Note: the PDK is modified. The flow below ran on IHP SG13G2 with a modified .lib file, in which the cells' delays, pin capacitances and power were randomly rescaled. The results are therefore not those of the original IHP SG13G2. The other PDK files (.lef, .gds, wire RC) are unchanged.

$ cat src/rtl/fir_datapath_if.sv
// fir_datapath_if -- operation bus between the FIR controller and the datapath.
//
// Signals:
//   op          [2:0]  operation code, one per cycle
//   src1, src2  [3:0]  source register indices
//   dest        [3:0]  destination register index
//   sample_data [15:0] current input sample
//   coeff_data  [15:0] current coefficient value
//   fir_out     [15:0] copy of accumulator R0
//   overflow           combinational flag for the op currently presented
//
// Modports: master = controller side, slave = datapath side.
interface fir_datapath_if;
  logic [2:0]  op;
  logic [3:0]  src1;
  logic [3:0]  src2;
  logic [3:0]  dest;
  logic [15:0] sample_data;
  logic [15:0] coeff_data;
  logic [15:0] fir_out;
  logic        overflow;

  modport master (
    output op, src1, src2, dest, sample_data, coeff_data,
    input  fir_out, overflow
  );

  modport slave (
    input  op, src1, src2, dest, sample_data, coeff_data,
    output fir_out, overflow
  );
endinterface

$ cat src/rtl/fir_datapath.sv
// fir_datapath -- 16 x 16-bit register file with a single-cycle ALU
// (copy, load sample, load coefficient, add, subtract, Q1.15 multiply)
// driven one op per cycle by the FIR controller.
//
// Ports:
//   clk    system clock, rising-edge state updates
//   n_rst  asynchronous active-low reset, clears all registers
//   bus    fir_datapath_if.slave: op/src1/src2/dest/sample_data/coeff_data
//          in, fir_out (= R0) and combinational overflow out
//
// Configuration macro: FIR_DATAPATH_SAT_EN
//   undefined: an overflowing op leaves every register unchanged
//   defined:   an overflowing op writes a saturated value
//              (0xFFFF for ADD/MUL, 0x0000 for SUB)
module fir_datapath (
  input  logic      clk,
  input  logic      n_rst,
  fir_datapath_if.slave bus
);

  typedef enum logic [2:0] {
    OP_NOP   = 3'b000,
    OP_COPY  = 3'b001,
    OP_LOAD1 = 3'b010,
    OP_LOAD2 = 3'b011,
    OP_ADD   = 3'b100,
    OP_SUB   = 3'b101,
    OP_MUL   = 3'b110,
    OP_RSVD  = 3'b111
  } op_e;

  logic [15:0] regs [16];
  logic [15:0] rs1;
  logic [15:0] rs2;
  logic [16:0] sum;
  logic [16:0] diff;
  logic [31:0] prod;
  logic        unused_prod_lsbs;
  logic        wr_en;
  logic [15:0] wr_data;
  logic        ovf;

  // Both read ports see the pre-edge register contents.
  assign rs1  = regs[bus.src1];
  assign rs2  = regs[bus.src2];
  assign sum  = {1'b0, rs1} + {1'b0, rs2};
  assign diff = {1'b0, rs1} - {1'b0, rs2};
  assign prod = {16'd0, rs1} * {16'd0, rs2};

  // Low product bits fall below the Q1.15 result LSB and are dropped.
  assign unused_prod_lsbs = ^prod[14:0];

  // Op decode: result, write enable and overflow for the op presented now.
  always_comb begin
    wr_en   = 1'b0;
    wr_data = 16'd0;
    ovf     = 1'b0;
    case (op_e'(bus.op))
      OP_COPY: begin
        wr_en   = 1'b1;
        wr_data = rs1;
      end
      OP_LOAD1: begin
        wr_en   = 1'b1;
        wr_data = bus.sample_data;
      end
      OP_LOAD2: begin
        wr_en   = 1'b1;
        wr_data = bus.coeff_data;
      end
      OP_ADD: begin
        ovf     = sum[16];
        wr_en   = 1'b1;
        wr_data = sum[15:0];
        if (sum[16]) begin
`ifdef FIR_DATAPATH_SAT_EN
          wr_data = 16'hFFFF;
`else
          wr_en   = 1'b0;
`endif
        end
      end
      OP_SUB: begin
        // Bit 16 of the 17-bit difference is the borrow (src1 < src2).
        ovf     = diff[16];
        wr_en   = 1'b1;
        wr_data = diff[15:0];
        if (diff[16]) begin
`ifdef FIR_DATAPATH_SAT_EN
          wr_data = 16'h0000;
`else
          wr_en   = 1'b0;
`endif
        end
      end
      OP_MUL: begin
        ovf     = prod[31];
        wr_en   = 1'b1;
        wr_data = prod[30:15];
        if (prod[31]) begin
`ifdef FIR_DATAPATH_SAT_EN
          wr_data = 16'hFFFF;
`else
          wr_en   = 1'b0;
`endif
        end
      end
      default: begin
        wr_en = 1'b0;
      end
    endcase
  end

  // Register file: async clear, single write port.
  always_ff @(posedge clk or negedge n_rst) begin
    if (!n_rst) begin
      for (int i = 0; i < 16; i++) begin
        regs[i] <= 16'd0;
      end
    end else if (wr_en) begin
      regs[bus.dest] <= wr_data;
    end
  end

  assign bus.fir_out  = regs[0];
  // Forced low in reset regardless of op.
  assign bus.overflow = ovf & n_rst;

endmodule
$ cat src/flat_wrapper.sv
// flat-port wrapper written by rule: the top's interface ports become plain ports
module fir_datapath_flat 
  (clk, n_rst, bus_op, bus_src1, bus_src2, bus_dest, bus_sample_data, bus_coeff_data, bus_fir_out, bus_overflow);
  fir_datapath_if bus_i ();
  input  logic clk;
  input  logic n_rst;
  input wire logic [$bits(bus_i.op)-1:0] bus_op;
  input wire logic [$bits(bus_i.src1)-1:0] bus_src1;
  input wire logic [$bits(bus_i.src2)-1:0] bus_src2;
  input wire logic [$bits(bus_i.dest)-1:0] bus_dest;
  input wire logic [$bits(bus_i.sample_data)-1:0] bus_sample_data;
  input wire logic [$bits(bus_i.coeff_data)-1:0] bus_coeff_data;
  output wire logic [$bits(bus_i.fir_out)-1:0] bus_fir_out;
  output wire logic [$bits(bus_i.overflow)-1:0] bus_overflow;
  assign bus_i.op = bus_op;
  assign bus_i.src1 = bus_src1;
  assign bus_i.src2 = bus_src2;
  assign bus_i.dest = bus_dest;
  assign bus_i.sample_data = bus_sample_data;
  assign bus_i.coeff_data = bus_coeff_data;
  assign bus_fir_out = bus_i.fir_out;
  assign bus_overflow = bus_i.overflow;
  fir_datapath u_core (.clk(clk), .n_rst(n_rst), .bus(bus_i));
endmodule
$ cat config.mk
export PLATFORM = ihp-sg13g2
export DESIGN_NAME = fir_datapath_flat
export DESIGN_NICKNAME = d
export VERILOG_FILES = /design/src/rtl/fir_datapath_if.sv /design/src/rtl/fir_datapath.sv /design/src/flat_wrapper.sv
export SDC_FILE = /design/constraint.sdc
export NUM_CORES = 1
export LEC_CHECK = 0
export BUFFER_PORTS_ARGS = -buffer_cell sg13g2_buf_4
export CORE_UTILIZATION = 70
export DETAILED_ROUTE_END_ITERATION = 16
export LIB_FILES = /design/modified/sg13g2_stdcell_typ_1p20V_25C.lib
export PLACE_DENSITY = 0.87
export SKIP_LAST_GASP = 1
export SLEW_MARGIN = 10
export SYNTH_ARGS = -nofsm -noshare
export SYNTH_HDL_FRONTEND = slang
export SYNTH_SLANG_ARGS = --single-unit
export TNS_END_PERCENT = 10
$ cat constraint.sdc
create_clock -name clk -period 17.19 [get_ports clk]
set_clock_uncertainty 0.15 [all_clocks]
set_input_delay 4.2975 -clock clk [delete_from_list [all_inputs] [get_ports clk]]
set_output_delay 4.2975 -clock clk [all_outputs]
set_load 0.05 [all_outputs]
$ cat ihp-sg13g2_excerpts/config.mk
# From ihp-sg13g2/config.mk (excerpt)
# The design's config.mk overrides what is set with ?=.
export DONT_USE_CELLS += \
sg13g2_lgcp_1 \
sg13g2_sighold \
sg13g2_slgcp_1 \
sg13g2_dfrbp_2
export CORE_MARGIN ?= 17.5
export PLACE_DENSITY ?= 0.65
export MIN_ROUTING_LAYER    ?= Metal2
export MAX_ROUTING_LAYER    ?= Metal5
$ cat ihp-sg13g2_excerpts/tech.lef
# From ihp-sg13g2/lef/sg13g2_tech.lef (excerpt)
LAYER Metal1
  TYPE ROUTING ;
  DIRECTION HORIZONTAL ;
  PITCH 0.42 ;
  WIDTH 0.16 ;
END Metal1
LAYER Metal2
  TYPE ROUTING ;
  DIRECTION VERTICAL ;
  PITCH 0.48 ;
  WIDTH 0.20 ;
END Metal2
LAYER Metal3
  TYPE ROUTING ;
  DIRECTION HORIZONTAL ;
  PITCH 0.42 ;
  WIDTH 0.20 ;
END Metal3
LAYER Metal4
  TYPE ROUTING ;
  DIRECTION VERTICAL ;
  PITCH 0.48 ;
  WIDTH 0.20 ;
END Metal4
LAYER Metal5
  TYPE ROUTING ;
  DIRECTION HORIZONTAL ;
  PITCH 0.42 ;
  WIDTH 0.20 ;
END Metal5
# From ihp-sg13g2/lef/sg13g2_stdcell.lef (excerpt)
SITE CoreSite
  CLASS CORE ;
  SIZE 0.48 BY 3.78 ;
END CoreSite
$ cat ihp-sg13g2_excerpts/setRC.tcl
# From ihp-sg13g2/setRC.tcl (excerpt)
# Resistance in kohm and capacitance in pF, per um of wire. Final timing uses extracted values instead.
set_layer_rc -layer Metal2 -resistance 2.53519E-03 -capacitance 1.69121E-04
set_layer_rc -layer Metal3 -resistance 1.54329E-03 -capacitance 1.82832E-04
set_layer_rc -layer Metal4 -resistance 6.31424E-04 -capacitance 1.66454E-04
set_layer_rc -layer Metal5 -resistance 6.84051E-04 -capacitance 8.57431E-05
set_wire_rc -signal -resistance 2.07259E-03 -capacitance 1.73072E-04
set_wire_rc -clock -resistance 2.48603E-03 -capacitance 1.44812E-04
$ cat ihp-sg13g2_excerpts/modified/cells.lib
/* Modified .lib (not the original IHP SG13G2 values) */
/* An excerpt, not the whole library; the values are the modified ones that the flow read. Cells:
   for some kinds of gate, the type with the most total area after synthesis of run 1. It also
   covers part of the worst setup path after layout of run 1. Some of that path's arcs have their
   delay table, with only the index points near the path's slews and loads. Of an arc's conditions,
   only those that set its delay on the path are kept. Further tables are examples, with their first
   few index points only. Other cells, attributes and tables are omitted. */
/* /design/modified/sg13g2_stdcell_typ_1p20V_25C.lib (modified) */
library (sg13g2_stdcell_typ_1p20V_25C) {
  delay_model : table_lookup;
  capacitive_load_unit (1,pf);
  leakage_power_unit : "1pW";
  time_unit : "1ns";
  voltage_unit : "1V";
  input_threshold_pct_fall : 50;
  input_threshold_pct_rise : 50;
  nom_voltage : 1.2;
  output_threshold_pct_fall : 50;
  output_threshold_pct_rise : 50;
  slew_lower_threshold_pct_fall : 20;
  slew_lower_threshold_pct_rise : 20;
  slew_upper_threshold_pct_fall : 80;
  slew_upper_threshold_pct_rise : 80;
  power_lut_template (POWER_7x7ds1) {
    variable_1 : input_transition_time;
    variable_2 : total_output_net_capacitance;
  }
  lu_table_template (TIMING_DELAY_7x7ds1) {
    variable_1 : input_net_transition;
    variable_2 : total_output_net_capacitance;
  }
  power_lut_template (passive_POWER_7x1ds1) {
    variable_1 : input_transition_time;
  }
  cell (sg13g2_a21oi_1) {
    area : 9.072;
    cell_leakage_power : 49.2251;
    pin (Y) {
      direction : "output";
      function : "!((A1*A2)+B1)";
      max_capacitance : 0.3;
    }
    pin (A1) {
      direction : "input";
      capacitance : 0.00265225;
    }
    pin (A2) {
      direction : "input";
      capacitance : 0.00268355;
    }
    pin (B1) {
      direction : "input";
      capacitance : 0.0025329;
    }
  }
  cell (sg13g2_a22oi_1) {
    area : 10.8486;
    pin (Y) {
      direction : "output";
      function : "!((A1*A2)+(B1*B2))";
      max_capacitance : 0.3;
      timing () {
        related_pin : "B1";
        timing_sense : negative_unate;
        timing_type : combinational;
        when : "(A1 * !A2)";
        cell_fall (TIMING_DELAY_7x7ds1) {
          index_1 ("0.0966, 0.174, 0.3294");
          index_2 ("0.0234, 0.039");
          values ( \
            "0.174868, 0.241472", \
            "0.207397, 0.277109", \
            "0.260698, 0.339" \
          );
        }
      }
    }
    pin (A1) {
      direction : "input";
      capacitance : 0.00273118;
    }
    pin (A2) {
      direction : "input";
      capacitance : 0.00272421;
    }
    pin (B1) {
      direction : "input";
      capacitance : 0.00267333;
    }
    pin (B2) {
      direction : "input";
      capacitance : 0.00265354;
    }
  }
  cell (sg13g2_and2_1) {
    area : 9.072;
    cell_leakage_power : 67.4289;
    pin (X) {
      direction : "output";
      function : "(A*B)";
      max_capacitance : 0.3;
      timing () {
        related_pin : "B";
        timing_sense : positive_unate;
        timing_type : combinational;
        cell_rise (TIMING_DELAY_7x7ds1) {
          index_1 ("0.0186, 0.0966");
          index_2 ("0.001, 0.0234, 0.039");
          values ( \
            "0.114092, 0.224928, 0.295108", \
            "0.163869, 0.275977, 0.346247" \
          );
        }
      }
    }
    pin (A) {
      direction : "input";
      capacitance : 0.00200862;
    }
    pin (B) {
      direction : "input";
      capacitance : 0.00200353;
    }
  }
  cell (sg13g2_buf_1) {
    area : 7.2576;
    cell_leakage_power : 45.23;
    pin (X) {
      direction : "output";
      function : "A";
      max_capacitance : 0.3;
      timing () {
        related_pin : "A";
        timing_sense : positive_unate;
        timing_type : combinational;
        cell_rise (TIMING_DELAY_7x7ds1) {
          index_1 ("0.0186, 0.0966, 0.174, 0.3294, 0.6408, 1.263");
          index_2 ("0.001, 0.0234, 0.039, 0.0648, 0.108");
          values ( \
            "0.0586471, 0.136072, 0.187491, 0.272366, 0.414143", \
            "0.0979097, 0.176089, 0.227592, 0.312334, 0.454328", \
            "0.12247, 0.201519, 0.252925, 0.337809, 0.479613", \
            "0.156831, 0.239191, 0.290499, 0.375, 0.516638", \
            "0.203026, 0.293829, 0.344698, 0.429092, 0.570203", \
            "0.265218, 0.371903, 0.42268, 0.506399, 0.647702" \
          );
        }
      }
    }
    pin (A) {
      direction : "input";
      capacitance : 0.00167491;
    }
  }
  cell (sg13g2_dfrbpq_1) {
    area : 48.9888;
    cell_leakage_power : 275.679;
    pin (Q) {
      direction : "output";
      function : "IQ";
      max_capacitance : 0.3;
      timing () {
        related_pin : "CLK";
        timing_sense : non_unate;
        timing_type : rising_edge;
        cell_rise (TIMING_DELAY_7x7ds1) {
          index_1 ("0.0186, 0.0966, 0.174");
          index_2 ("0.001, 0.0234, 0.039");
          values ( \
            "0.250099, 0.35449, 0.423795", \
            "0.310213, 0.415523, 0.485014", \
            "0.351283, 0.4564, 0.525874" \
          );
        }
      }
    }
    pin (CLK) {
      direction : "input";
      capacitance : 0.00276968;
      internal_power () {
        rise_power (passive_POWER_7x1ds1) {
          index_1 ("0.0186, 0.0966");
          values ( \
            "0.012041, 0.0116199" \
          );
        }
      }
    }
    pin (D) {
      direction : "input";
      capacitance : 0.00141962;
    }
    pin (RESET_B) {
      direction : "input";
      capacitance : 0.00508666;
    }
    ff (IQ,IQN) {
      clear : "RESET_B'";
      clocked_on : "CLK";
      next_state : "D";
    }
  }
  cell (sg13g2_inv_1) {
    area : 5.4432;
    cell_leakage_power : 40.9521;
    pin (Y) {
      direction : "output";
      function : "!(A)";
      max_capacitance : 0.3;
      timing () {
        related_pin : "A";
        timing_sense : negative_unate;
        timing_type : combinational;
        cell_rise (TIMING_DELAY_7x7ds1) {
          index_1 ("0.0186, 0.0966, 0.174");
          index_2 ("0.001, 0.0234");
          values ( \
            "0.0265285, 0.109517", \
            "0.0513851, 0.164319", \
            "0.0638025, 0.207729" \
          );
        }
      }
    }
    pin (A) {
      direction : "input";
      capacitance : 0.00215059;
    }
  }
  cell (sg13g2_mux4_1) {
    area : 38.1024;
    cell_leakage_power : 255.736;
    pin (X) {
      direction : "output";
      function : "(A0*(!S0*!S1))+(A1*(S0*!S1))+(A2*(!S0*S1))+(A3*(S0*S1))";
      max_capacitance : 0.3;
      timing () {
        related_pin : "S0";
        timing_sense : positive_unate;
        timing_type : combinational;
        when : "(!A2 * A3 * S1)";
        cell_rise (TIMING_DELAY_7x7ds1) {
          index_1 ("0.174, 0.3294");
          index_2 ("0.001, 0.0234");
          values ( \
            "0.21945, 0.315998", \
            "0.27018, 0.371371" \
          );
        }
      }
      internal_power () {
        related_pin : "S1";
        rise_power (POWER_7x7ds1) {
          index_1 ("0.0186, 0.0966");
          index_2 ("0.001, 0.0234");
          values ( \
            "0.0108572, 0.0112941", \
            "0.0112856, 0.0118147" \
          );
        }
      }
    }
    pin (A0) {
      direction : "input";
      capacitance : 0.0019755;
    }
    pin (A1) {
      direction : "input";
      capacitance : 0.00195942;
    }
    pin (A2) {
      direction : "input";
      capacitance : 0.00197455;
    }
    pin (A3) {
      direction : "input";
      capacitance : 0.0020184;
    }
    pin (S0) {
      direction : "input";
      capacitance : 0.00585663;
    }
    pin (S1) {
      direction : "input";
      capacitance : 0.00356282;
    }
  }
  cell (sg13g2_nand2_1) {
    area : 7.2576;
    cell_leakage_power : 36.5605;
    pin (Y) {
      direction : "output";
      function : "!(A*B)";
      max_capacitance : 0.3;
    }
    pin (A) {
      direction : "input";
      capacitance : 0.00294365;
    }
    pin (B) {
      direction : "input";
      capacitance : 0.00303768;
    }
  }
  cell (sg13g2_nand2b_1) {
    area : 9.072;
    pin (Y) {
      direction : "output";
      function : "!(!A_N*B)";
      max_capacitance : 0.3;
      timing () {
        related_pin : "A_N";
        timing_sense : positive_unate;
        timing_type : combinational;
        cell_fall (TIMING_DELAY_7x7ds1) {
          index_1 ("0.0186, 0.0966");
          index_2 ("0.001, 0.0234, 0.039");
          values ( \
            "0.0783129, 0.198357, 0.278456", \
            "0.118573, 0.239359, 0.31965" \
          );
        }
      }
    }
    pin (A_N) {
      direction : "input";
      capacitance : 0.00228702;
    }
    pin (B) {
      direction : "input";
      capacitance : 0.00308588;
    }
  }
  cell (sg13g2_nor2_1) {
    area : 7.2576;
    cell_leakage_power : 37.3156;
    pin (Y) {
      direction : "output";
      function : "!(A+B)";
      max_capacitance : 0.3;
    }
    pin (A) {
      direction : "input";
      capacitance : 0.00206766;
    }
    pin (B) {
      direction : "input";
      capacitance : 0.00198496;
    }
  }
  cell (sg13g2_nor2b_1) {
    area : 9.072;
    pin (Y) {
      direction : "output";
      function : "!(A+!B_N)";
      max_capacitance : 0.3;
      timing () {
        related_pin : "B_N";
        timing_sense : positive_unate;
        timing_type : combinational;
        cell_fall (TIMING_DELAY_7x7ds1) {
          index_1 ("0.0186, 0.0966, 0.174");
          index_2 ("0.001, 0.0234, 0.039");
          values ( \
            "0.0724823, 0.13889, 0.181935", \
            "0.113558, 0.181419, 0.22456", \
            "0.139056, 0.208123, 0.251346" \
          );
        }
      }
    }
    pin (A) {
      direction : "input";
      capacitance : 0.00198797;
    }
    pin (B_N) {
      direction : "input";
      capacitance : 0.00154083;
    }
  }
  cell (sg13g2_o21ai_1) {
    area : 9.072;
    cell_leakage_power : 63.32;
    pin (Y) {
      direction : "output";
      function : "!((A1+A2)*B1)";
      max_capacitance : 0.3;
      timing () {
        related_pin : "B1";
        timing_sense : negative_unate;
        timing_type : combinational;
        when : "(!A1 * A2)";
        cell_rise (TIMING_DELAY_7x7ds1) {
          index_1 ("0.0966, 0.174");
          index_2 ("0.001, 0.0234");
          values ( \
            "0.0514918, 0.151674", \
            "0.0643877, 0.188953" \
          );
        }
      }
    }
    pin (A1) {
      direction : "input";
      capacitance : 0.00293325;
    }
    pin (A2) {
      direction : "input";
      capacitance : 0.00290632;
    }
    pin (B1) {
      direction : "input";
      capacitance : 0.00279238;
    }
  }
  cell (sg13g2_or2_1) {
    area : 9.072;
    cell_leakage_power : 45.958;
    pin (X) {
      direction : "output";
      function : "(A+B)";
      max_capacitance : 0.3;
      timing () {
        related_pin : "A";
        timing_sense : positive_unate;
        timing_type : combinational;
        cell_rise (TIMING_DELAY_7x7ds1) {
          index_1 ("0.0186, 0.0966, 0.174");
          index_2 ("0.001, 0.0234, 0.039");
          values ( \
            "0.0563667, 0.122341, 0.165774", \
            "0.0935304, 0.160028, 0.203514", \
            "0.117497, 0.184864, 0.228309" \
          );
        }
      }
    }
    pin (A) {
      direction : "input";
      capacitance : 0.00167875;
    }
    pin (B) {
      direction : "input";
      capacitance : 0.00156204;
    }
  }
  cell (sg13g2_xnor2_1) {
    area : 14.5152;
    cell_leakage_power : 101.279;
    pin (Y) {
      direction : "output";
      function : "!(A^B)";
      max_capacitance : 0.3;
      timing () {
        related_pin : "A";
        timing_sense : non_unate;
        timing_type : combinational;
        cell_rise (TIMING_DELAY_7x7ds1) {
          index_1 ("0.0186, 0.0966, 0.174");
          index_2 ("0.001, 0.0234, 0.039");
          values ( \
            "0.0761545, 0.260981, 0.386886", \
            "0.114713, 0.306016, 0.432431", \
            "0.138666, 0.344914, 0.47242" \
          );
        }
      }
      internal_power () {
        related_pin : "B";
        rise_power (POWER_7x7ds1) {
          index_1 ("0.0186, 0.0966, 0.174");
          index_2 ("0.001, 0.0234, 0.039");
          values ( \
            "0.00843194, 0.0083969, 0.0082056", \
            "0.00807452, 0.00824163, 0.00820102", \
            "0.00808043, 0.0082564, 0.00819811" \
          );
        }
      }
    }
    pin (A) {
      direction : "input";
      capacitance : 0.00404769;
    }
    pin (B) {
      direction : "input";
      capacitance : 0.00366358;
    }
  }
}
The following results are with the modified .lib, not the original.
Cells and area after synthesis of run 1, for the excerpt's cell types
cells by type
  cell type                      count  area of all instances (um2)
  dfrbpq_1                       256    12541.1
  mux4_1                         152    5791.6
  xnor2_1                        299    4340.0
  nand2_1                        401    2910.3
  o21ai_1                        247    2240.8
  a21oi_1                        209    1896.0
  nor2_1                         262    1901.5
  buf_1                          252    1828.9
  a22oi_1                        153    1659.8
  and2_1                         130    1179.4
  nor2b_1                        51     462.7
  nand2b_1                       49     444.5
  or2_1                          46     417.3
  inv_1                          45     244.9
  types not in the excerpt (27)  1016   15498.6
  total                          3568   53357.5

Cell delays on the worst setup path of the routed design of run 1
Loads are pin plus wire capacitance. Wire resistance can move a delay away from a plain table lookup.

start of the path
  kind = input to output
  arrival at the input port = 4.2975 ns

arc by arc
  cell type      timing arc  transitions  wire delay to the input (ns)  input transition (ns)  load capacitance (pF)  cell delay (ns)
  buf_4          A->X        rise->rise   0.0000                        0.0001                 0.0282                 0.0978
  buf_1          A->X        rise->rise   0.0006                        0.0505                 0.0923                 0.3744
  buf_1          A->X        rise->rise   0.0063                        0.4466                 0.0834                 0.4554
  buf_1          A->X        rise->rise   0.0018                        0.4046                 0.0674                 0.3954
  mux4_1         S0->X       rise->rise   0.0018                        0.3290                 0.0096                 0.3089
  mux2_2         A0->X       rise->rise   0.0002                        0.0753                 0.0145                 0.1642
  mux2_1         A1->X       rise->rise   0.0002                        0.0593                 0.0501                 0.2798
  buf_1          A->X        rise->rise   0.0011                        0.2458                 0.0229                 0.2168
  buf_1          A->X        rise->rise   0.0003                        0.1200                 0.0289                 0.2015
  buf_1          A->X        rise->rise   0.0006                        0.1463                 0.0362                 0.2345
  nand4_1        D->Y        rise->fall   0.0002                        0.1809                 0.0042                 0.1927
  o21ai_1        B1->Y       fall->rise   0.0000                        0.1372                 0.0094                 0.1006
  (+9 left out)  n/a         n/a          n/a                           n/a                    n/a                    n/a
  a21oi_1        B1->Y       fall->rise   0.0000                        0.0468                 0.0038                 0.0731
  a21oi_1        B1->Y       rise->fall   0.0000                        0.0646                 0.0071                 0.0547
  o21ai_1        A2->Y       fall->rise   0.0000                        0.0728                 0.0158                 0.1918
  a22oi_1        B1->Y       rise->fall   0.0004                        0.1955                 0.0256                 0.2243
  nor4_2         B->Y        fall->rise   0.0009                        0.2179                 0.0138                 0.2884
  a22oi_1        B1->Y       rise->fall   0.0002                        0.2226                 0.0256                 0.2340
  nor2b_2        B_N->Y      fall->fall   0.0004                        0.2004                 0.0064                 0.1782
  nand2b_1       A_N->Y      fall->fall   0.0000                        0.0407                 0.0018                 0.0941
  nor2b_1        B_N->Y      fall->fall   0.0000                        0.0410                 0.0048                 0.0954
  o21ai_1        A2->Y       fall->rise   0.0000                        0.0586                 0.0033                 0.0927
  and2_1         B->X        rise->rise   0.0000                        0.0872                 0.0035                 0.1705
  buf_4          A->X        rise->rise   0.0000                        0.0483                 0.0548                 0.1540

at the end point
  arrival = 11.5728 ns
  required time = 12.7425 ns
  setup slack = 1.1697 ns

The following results are with the modified .lib, not the original.
==> impl_metrics.prom, run 1 <==
# TYPE chip_impl_metric gauge
chip_impl_info{name="outcome",value="finished clean"} 1
chip_impl_metric{name="postCtsHoldBufs",unit=""} 0
chip_impl_metric{name="period_minus_ws_final",unit="ns"} 16.02
chip_impl_metric{name="vias",unit=""} 27760
chip_impl_metric{name="detail-route-antenna-nets",unit=""} 0
chip_impl_metric{name="first_pass_iters",unit=""} 5
chip_impl_metric{name="synth.yosys.warnings",unit=""} 1
chip_impl_metric{name="die-area",unit="µm²"} 96800
chip_impl_metric{name="yosys.cell_types.count",unit=""} 41
chip_impl_info{name="setup.worst_path.end_class",value="output port"} 1
chip_impl_metric{name="total_setup_violations_reported_at_the_end_of_the_flow",unit=""} 0
chip_impl_metric{name="placement.io_buffers",unit=""} 65
chip_impl_metric{name="post-route-drc-count",unit=""} 0
chip_impl_info{name="timing.hold.worst.class",value="reg -> reg"} 1
chip_impl_metric{name="worst_ep_required_time",unit="ns"} 12.74
chip_impl_metric{name="fin_nets",unit=""} 3494
chip_impl_metric{name="ys_ff_latch",unit=""} 256
chip_impl_metric{name="cts.htree.levels",unit=""} 3
chip_impl_metric{name="grt_first_pass_wirelength",unit="mm"} 189
chip_impl_metric{name="grt_usage",unit="%"} 16.4
chip_impl_metric{name="drive_above_1_share",unit="%"} 4.07
chip_impl_metric{name="antenna_found_initial",unit=""} 0
chip_impl_metric{name="worstMarginPinSlew",unit="ns"} 0.613
chip_impl_metric{name="well_tap_count",unit=""} 0
chip_impl_info{name="most-common-layout-cells",value="nand2_1, xnor2_1, buf_1"} 1
chip_impl_metric{name="clock_tree.buffer_depth",unit=""} 3
chip_impl_metric{name="path_buf_inv",unit=""} 8
chip_impl_metric{name="timing.final.hold_violations",unit=""} 0
chip_impl_metric{name="grt_max_degree",unit=""} 9
chip_impl_info{name="synth_top_flop_cell",value="dfrbpq_1"} 1
chip_impl_metric{name="slowest_delay",unit="ns"} 0.49
chip_impl_metric{name="numPlacedInstances",unit=""} 3402
chip_impl_metric{name="finalWeightedCongestion",unit=""} 0.557
chip_impl_metric{name="synthesis.instances",unit=""} 3568
chip_impl_metric{name="io_pins",unit=""} 66
chip_impl_metric{name="fillers",unit=""} 3368
chip_impl_metric{name="cp_data_arrival_time",unit="ns"} 11.57
chip_impl_metric{name="finish.instance_area",unit="µm²"} 51500
chip_impl_metric{name="clock_latency_on_the_worst_skew_pair",unit="ns"} 0.33
chip_impl_info{name="timing.setup.critical_path_class",value="in -> out"} 1
chip_impl_metric{name="final-instance-count-excl-fill",unit=""} 3443
chip_impl_metric{name="portion_of_synthesized_cell_area_occupied_by_the_leading_cell_type",unit="%"} 23.5
chip_impl_metric{name="postCtsSetupBuffers",unit=""} 0
chip_impl_metric{name="clk_pin_slew",unit="ns"} 0.03
chip_impl_metric{name="row_count",unit=""} 72
chip_impl_metric{name="max_freq",unit="GHz"} 0.0624
chip_impl_info{name="crit_slowest_cell",value="xnor2_1"} 1
chip_impl_metric{name="fanout_violations",unit=""} 0
chip_impl_metric{name="max_cap_viol_count",unit=""} 0
chip_impl_metric{name="via_count_of_the_first_global_routing_pass",unit=""} 25632
chip_impl_metric{name="routed_wl",unit="mm"} 126
chip_impl_metric{name="synthToLayoutAreaGrowth",unit="%"} -3.47
chip_impl_metric{name="routedWlPerCell",unit="µm"} 36.6
chip_impl_metric{name="crit_share_post_route",unit="%"} 93.2
chip_impl_metric{name="route.detailed.vias_per_inst",unit=""} 8.06
chip_impl_metric{name="die_width",unit="µm"} 311
chip_impl_metric{name="relSlewSlack",unit="%"} 75.5
chip_impl_info{name="tritoncts",value="done"} 1
chip_impl_metric{name="core-area",unit="µm²"} 75000
chip_impl_metric{name="slew_viol_final",unit=""} 0
chip_impl_metric{name="drt_iter0_markers",unit=""} 2964
chip_impl_metric{name="tritoncts_num_sinks",unit=""} 256
chip_impl_metric{name="fin_tns_setup",unit="ns"} 0
chip_impl_info{name="cell_class_contributing_the_biggest_share_of_worst_path_delay",value="buffers and inverters"} 1
chip_impl_metric{name="tritoncts.num_buffers",unit=""} 41
chip_impl_metric{name="synth.cell_area",unit="µm²"} 53400
chip_impl_metric{name="register_area_share_after_synthesis",unit="%"} 23.5
chip_impl_metric{name="num_antenna_cells",unit=""} 0
chip_impl_info{name="mostFrequentLayoutCell",value="nand2_1"} 1
chip_impl_metric{name="post_cts_resize_count",unit=""} 0
chip_impl_info{name="grt_setup_unrepaired",value="false"} 1
chip_impl_metric{name="syn_area_per_cell",unit="µm²"} 15.0
chip_impl_metric{name="place.detailed.hpwl",unit="mm"} 96.8
chip_impl_metric{name="postSynthNetCount",unit=""} 3617
chip_impl_info{name="netlist.top_cell.by_area",value="dfrbpq_1"} 1
chip_impl_metric{name="global_route.overflow_total",unit=""} 0
chip_impl_metric{name="dpl_cell_area",unit="µm²"} 49800
chip_impl_metric{name="floorplan.initialDensity",unit="%"} 71.2
chip_impl_metric{name="worst-path-max-fanout",unit=""} 8
chip_impl_metric{name="die-height",unit="µm"} 311
chip_impl_info{name="clockRootBuffer",value="buf_8"} 1
chip_impl_info{name="crit_path_start_kind",value="input pin"} 1
chip_impl_info{name="ys_top_cells_by_area",value="dfrbpq_1, mux4_1, mux2_1"} 1
sequential cells by signal (all words and copies together) (netlist names):
| name | count |
|---|---|
| u_core.bus.fir_out | 16 |
| u_core.regs | 240 |
kinds of logic after synthesis:
family | after synthesis | synth area share (%)
AO/OA/AOI/OAI | 735 | 14.0
AND/OR/NAND/NOR | 1200 | 19.2
XOR/XNOR | 407 | 11.1
multiplexers | 406 | 19.5
buffers and inverters | 564 | 12.7
flip-flops | 256 | 23.5
synthesized netlist by cell type, types with 40 or more instances:
| master | instances |
|---|---|
| buf_1 | 252 |
| nand2_1 | 401 |
| and2_1 | 130 |
| o21ai_1 | 247 |
| nor3_1 | 45 |
| a221oi_1 | 40 |
| mux4_1 | 152 |
| inv_1 | 45 |
| nor2_1 | 262 |
| or2_1 | 46 |
| buf_2 | 107 |
| mux2_1 | 252 |
| buf_4 | 67 |
| xor2_1 | 108 |
| buf_8 | 61 |
| xnor2_1 | 299 |
| nor2b_1 | 51 |
| dfrbpq_1 | 256 |
| a22oi_1 | 153 |
| nand3_1 | 74 |
| a21oi_1 | 209 |
| nand2b_1 | 49 |
| a21o_1 | 85 |
layout make-up:
type / count / area [µm²] / area share (%)
Multi-Input combinational cell: 2748 / 34000 / 66.1
Sequential cell: 256 / 12500 / 24.3
Timing Repair Buffer: 350 / 3010 / 5.85
Clock buffer: 41 / 1660 / 3.23
Inverter: 48 / 267 / 0.518
stage by stage:
stage / setup WS (ns) / util, % / hold WS, ns
after global routing: 0.662 / 68.7 / 0.328
after detailed placement: 1.39 / 66.5 / 0.301
after global placement: 1.71 / 66.5 / 0.290
after CTS: 1.34 / 68.7 / 0.314
final: 1.17 / 68.7 / 0.320
after floorplan: 3.66 / - / 0.270
worst register-to-register path, delay by kind of cell (launching register included):
family | cells | stage delay [ns]
and+or+nand+nor | 8 | 1.82
DFF | 1 | 0.36
AOI/OAI and AO/OA | 4 | 0.84
xor gates and xnor gates | 7 | 1.96
muxes | 3 | 0.89
buffers and inverters | 7 | 2.06
worst paths after layout:
kind | to | cells past startpoint | startpoint | slack, ns
setup reg to reg | u_core.regs[228] | 29 | u_core.bus.fir_out[9] | 8.90
setup / recovery | bus_overflow | 33 | bus_src2[2] | 1.17
hold reg to reg | u_core.regs[136] | 2 | u_core.regs[136] | 0.32
max in group asynchronous | u_core.regs[27] | 7 | n_rst | 10.86
hold / removal | u_core.regs[136] | 2 | u_core.regs[136] | 0.32
min in group asynchronous | u_core.regs[109] | 1 | n_rst | 4.14
routing by layer:
layer | global-route usage (%) | wire length [µm] | vias up
Metal1 | - | - | 12414
Metal2 | 40.9 | 57400 | 12964
Metal3 | 23.1 | 50300 | 2312
Metal4 | 3.89 | 17800 | 70
Metal5 | 0 | 510 | -
Power of run 1 is not shown: default switching activity piles up to over one toggle a cycle in this logic, so the estimate is an artifact.
==> run 2: changes to the inputs <==
- RECOVER_POWER: unset -> 25
The following results are with the modified .lib, not the original.
==> run 2 against run 1 <==
Final cell count stayed put. Hold slack barely moved. Design area fell by 0.24%. Wire length is essentially flat. Critical path depth did not move. First-iteration DRC count is 1.6% lower. Register-to-register slack improved by 0.05 ns. Die area stayed put. Non-clock buffer count did not move. Fmax grew 0.19%. Clock-buffer cell count unchanged. Global-route usage did not move. Highest routed layer unchanged.
==> impl_metrics.prom, run 2 (synthesis results as in run 1) <==
# TYPE chip_impl_metric gauge
chip_impl_metric{name="route.detailed.vias_per_inst",unit=""} 8.05
chip_impl_metric{name="crit_share_post_route",unit="%"} 93.0
chip_impl_metric{name="fillers",unit=""} 3383
chip_impl_metric{name="fanout_violations",unit=""} 0
chip_impl_metric{name="clock_latency_on_the_worst_skew_pair",unit="ns"} 0.33
chip_impl_metric{name="drive_above_1_share",unit="%"} 3.57
chip_impl_metric{name="grt_max_degree",unit=""} 9
chip_impl_metric{name="well_tap_count",unit=""} 0
chip_impl_metric{name="drt_iter0_markers",unit=""} 2917
chip_impl_info{name="tritoncts",value="done"} 1
chip_impl_metric{name="slowest_delay",unit="ns"} 0.49
chip_impl_metric{name="max_cap_viol_count",unit=""} 0
chip_impl_metric{name="placement.io_buffers",unit=""} 65
chip_impl_info{name="crit-reg2reg-capture",value="u_core.regs[228]"} 1
chip_impl_metric{name="grt_usage",unit="%"} 16.4
chip_impl_metric{name="num_antenna_cells",unit=""} 0
chip_impl_metric{name="die-height",unit="µm"} 311
chip_impl_metric{name="core-area",unit="µm²"} 75000
chip_impl_metric{name="multi_input_area",unit="µm²"} 34000
chip_impl_metric{name="largest_register_ff_count",unit=""} 240
chip_impl_metric{name="clk_pin_slew",unit="ns"} 0.03
chip_impl_metric{name="regToRegSetupSlack",unit="ns"} 8.95
chip_impl_metric{name="timing.final.hold_violations",unit=""} 0
chip_impl_metric{name="fin_nets",unit=""} 3494
chip_impl_info{name="r2r-start",value="u_core.bus.fir_out[9]"} 1
chip_impl_info{name="crit_slowest_cell",value="xnor2_1"} 1
chip_impl_info{name="setup.worst_path.end_class",value="output port"} 1
chip_impl_info{name="worst_hold_path.endpoint",value="u_core.regs[136]"} 1
chip_impl_metric{name="timing.critical_path.depth",unit=""} 33
chip_impl_metric{name="finish.instance_area",unit="µm²"} 51400
chip_impl_metric{name="path_depth_of_the_worst_reg2reg_path",unit=""} 29
chip_impl_metric{name="finalWeightedCongestion",unit=""} 0.557
chip_impl_metric{name="layout.area.seq",unit="µm²"} 12500
chip_impl_metric{name="total_setup_violations_reported_at_the_end_of_the_flow",unit=""} 0
chip_impl_metric{name="io_pins",unit=""} 66
chip_impl_metric{name="tritoncts_num_sinks",unit=""} 256
chip_impl_metric{name="max_freq",unit="GHz"} 0.0625
chip_impl_info{name="cell_class_contributing_the_biggest_share_of_worst_path_delay",value="buffers and inverters"} 1
chip_impl_metric{name="routedWlPerCell",unit="µm"} 36.6
chip_impl_metric{name="global_route.overflow_total",unit=""} 0
chip_impl_metric{name="vias",unit=""} 27702
chip_impl_metric{name="worstMarginPinSlew",unit="ns"} 0.616
chip_impl_metric{name="routed_wl",unit="mm"} 126
chip_impl_metric{name="dpl_cell_area",unit="µm²"} 49800
chip_impl_info{name="crit_path_start_kind",value="input pin"} 1
chip_impl_metric{name="grt_first_pass_wirelength",unit="mm"} 189
chip_impl_metric{name="postCtsHoldBufs",unit=""} 0
chip_impl_info{name="mostFrequentLayoutCell",value="nand2_1"} 1
chip_impl_info{name="timing.setup.critical_path_class",value="in -> out"} 1
chip_impl_metric{name="path_buf_inv",unit=""} 8
chip_impl_metric{name="fin_tns_setup",unit="ns"} 0
chip_impl_metric{name="relSlewSlack",unit="%"} 75.4
chip_impl_metric{name="tritoncts.num_buffers",unit=""} 41
chip_impl_metric{name="holdPathStages",unit=""} 2
chip_impl_metric{name="postCtsSetupBuffers",unit=""} 0
chip_impl_metric{name="slew_viol_final",unit=""} 0
chip_impl_metric{name="die_width",unit="µm"} 311
chip_impl_metric{name="worst_ep_required_time",unit="ns"} 12.74
chip_impl_info{name="timing.hold.worst.class",value="reg -> reg"} 1
chip_impl_metric{name="antenna_found_initial",unit=""} 0
chip_impl_metric{name="cp_data_arrival_time",unit="ns"} 11.54
chip_impl_metric{name="period_minus_ws_final",unit="ns"} 15.99
chip_impl_info{name="outcome",value="finished clean"} 1
chip_impl_metric{name="synthToLayoutAreaGrowth",unit="%"} -3.70
chip_impl_info{name="largest_register",value="u_core.regs"} 1
chip_impl_metric{name="cts.htree.levels",unit=""} 3
chip_impl_metric{name="post-route-drc-count",unit=""} 0
chip_impl_metric{name="row_count",unit=""} 72
chip_impl_metric{name="first_pass_iters",unit=""} 5
chip_impl_metric{name="fin_util",unit="%"} 68.5
chip_impl_metric{name="via_count_of_the_first_global_routing_pass",unit=""} 25632
chip_impl_metric{name="post_cts_resize_count",unit=""} 0
chip_impl_metric{name="die-area",unit="µm²"} 96800
chip_impl_metric{name="worst-path-max-fanout",unit=""} 8
chip_impl_metric{name="detail-route-antenna-nets",unit=""} 0
chip_impl_metric{name="clock_tree.buffer_depth",unit=""} 3
chip_impl_info{name="clockRootBuffer",value="buf_8"} 1
chip_impl_info{name="most-common-layout-cells",value="nand2_1, buf_1, xnor2_1"} 1
chip_impl_metric{name="place.detailed.hpwl",unit="mm"} 96.8
chip_impl_info{name="hold_path.startpoint",value="u_core.regs[136]"} 1
chip_impl_metric{name="floorplan.initialDensity",unit="%"} 71.2
chip_impl_info{name="grt_setup_unrepaired",value="false"} 1
## run 2: cell count changes in the layout (fill, tap and decap cells not counted)
cell   delta
buf_1    +17
buf_4    -17
## run 2: per-stage QoR
step	hold WS (ns)	std cells	setup WS (ns)
2_1_floorplan	0.270	3568	3.66
3_3_place_gp	0.290	3402	1.71
3_5_place_dp	0.301	3402	1.39
4_1_cts	0.314	3443	1.34
5_1_grt	0.328	3443	0.653
6_report	0.320	3443	1.20
## run 2: worst max-delay path by stage
stage | start | end
after global placement | bus_src2[2] | bus_overflow
final | bus_src2[2] | bus_overflow
after detailed placement | bus_src2[2] | bus_overflow
after floorplan | bus_src1[2] | bus_overflow
after CTS | bus_src2[2] | bus_overflow
after global routing | bus_src2[2] | bus_overflow
## run 2: layout make-up
cell class              instances  area share, %
inverters                      48          0.519
flip-flops and latches        256           24.4
repair buffers                350           5.62
multi-input cells            2748           66.2
clock buffers                  41           3.24
## run 2: worst min-delay path: stages (launching register included)
cell and delay (ns):
dfrbpq_1 0.29, nor2_1 0.08, a21oi_1 0.04
## run 2: metal layers
layer	vias up	part of all wire [%]	routed length, µm	GRT usage, %
Metal2	12906	45	57300	40.9
Metal1	12416	-	-	-
Metal4	51	14	17900	3.89
Metal5	-	0.23	287	0
Metal3	2329	40	50500	23.1
Power of run 2 is left out for the same reason.
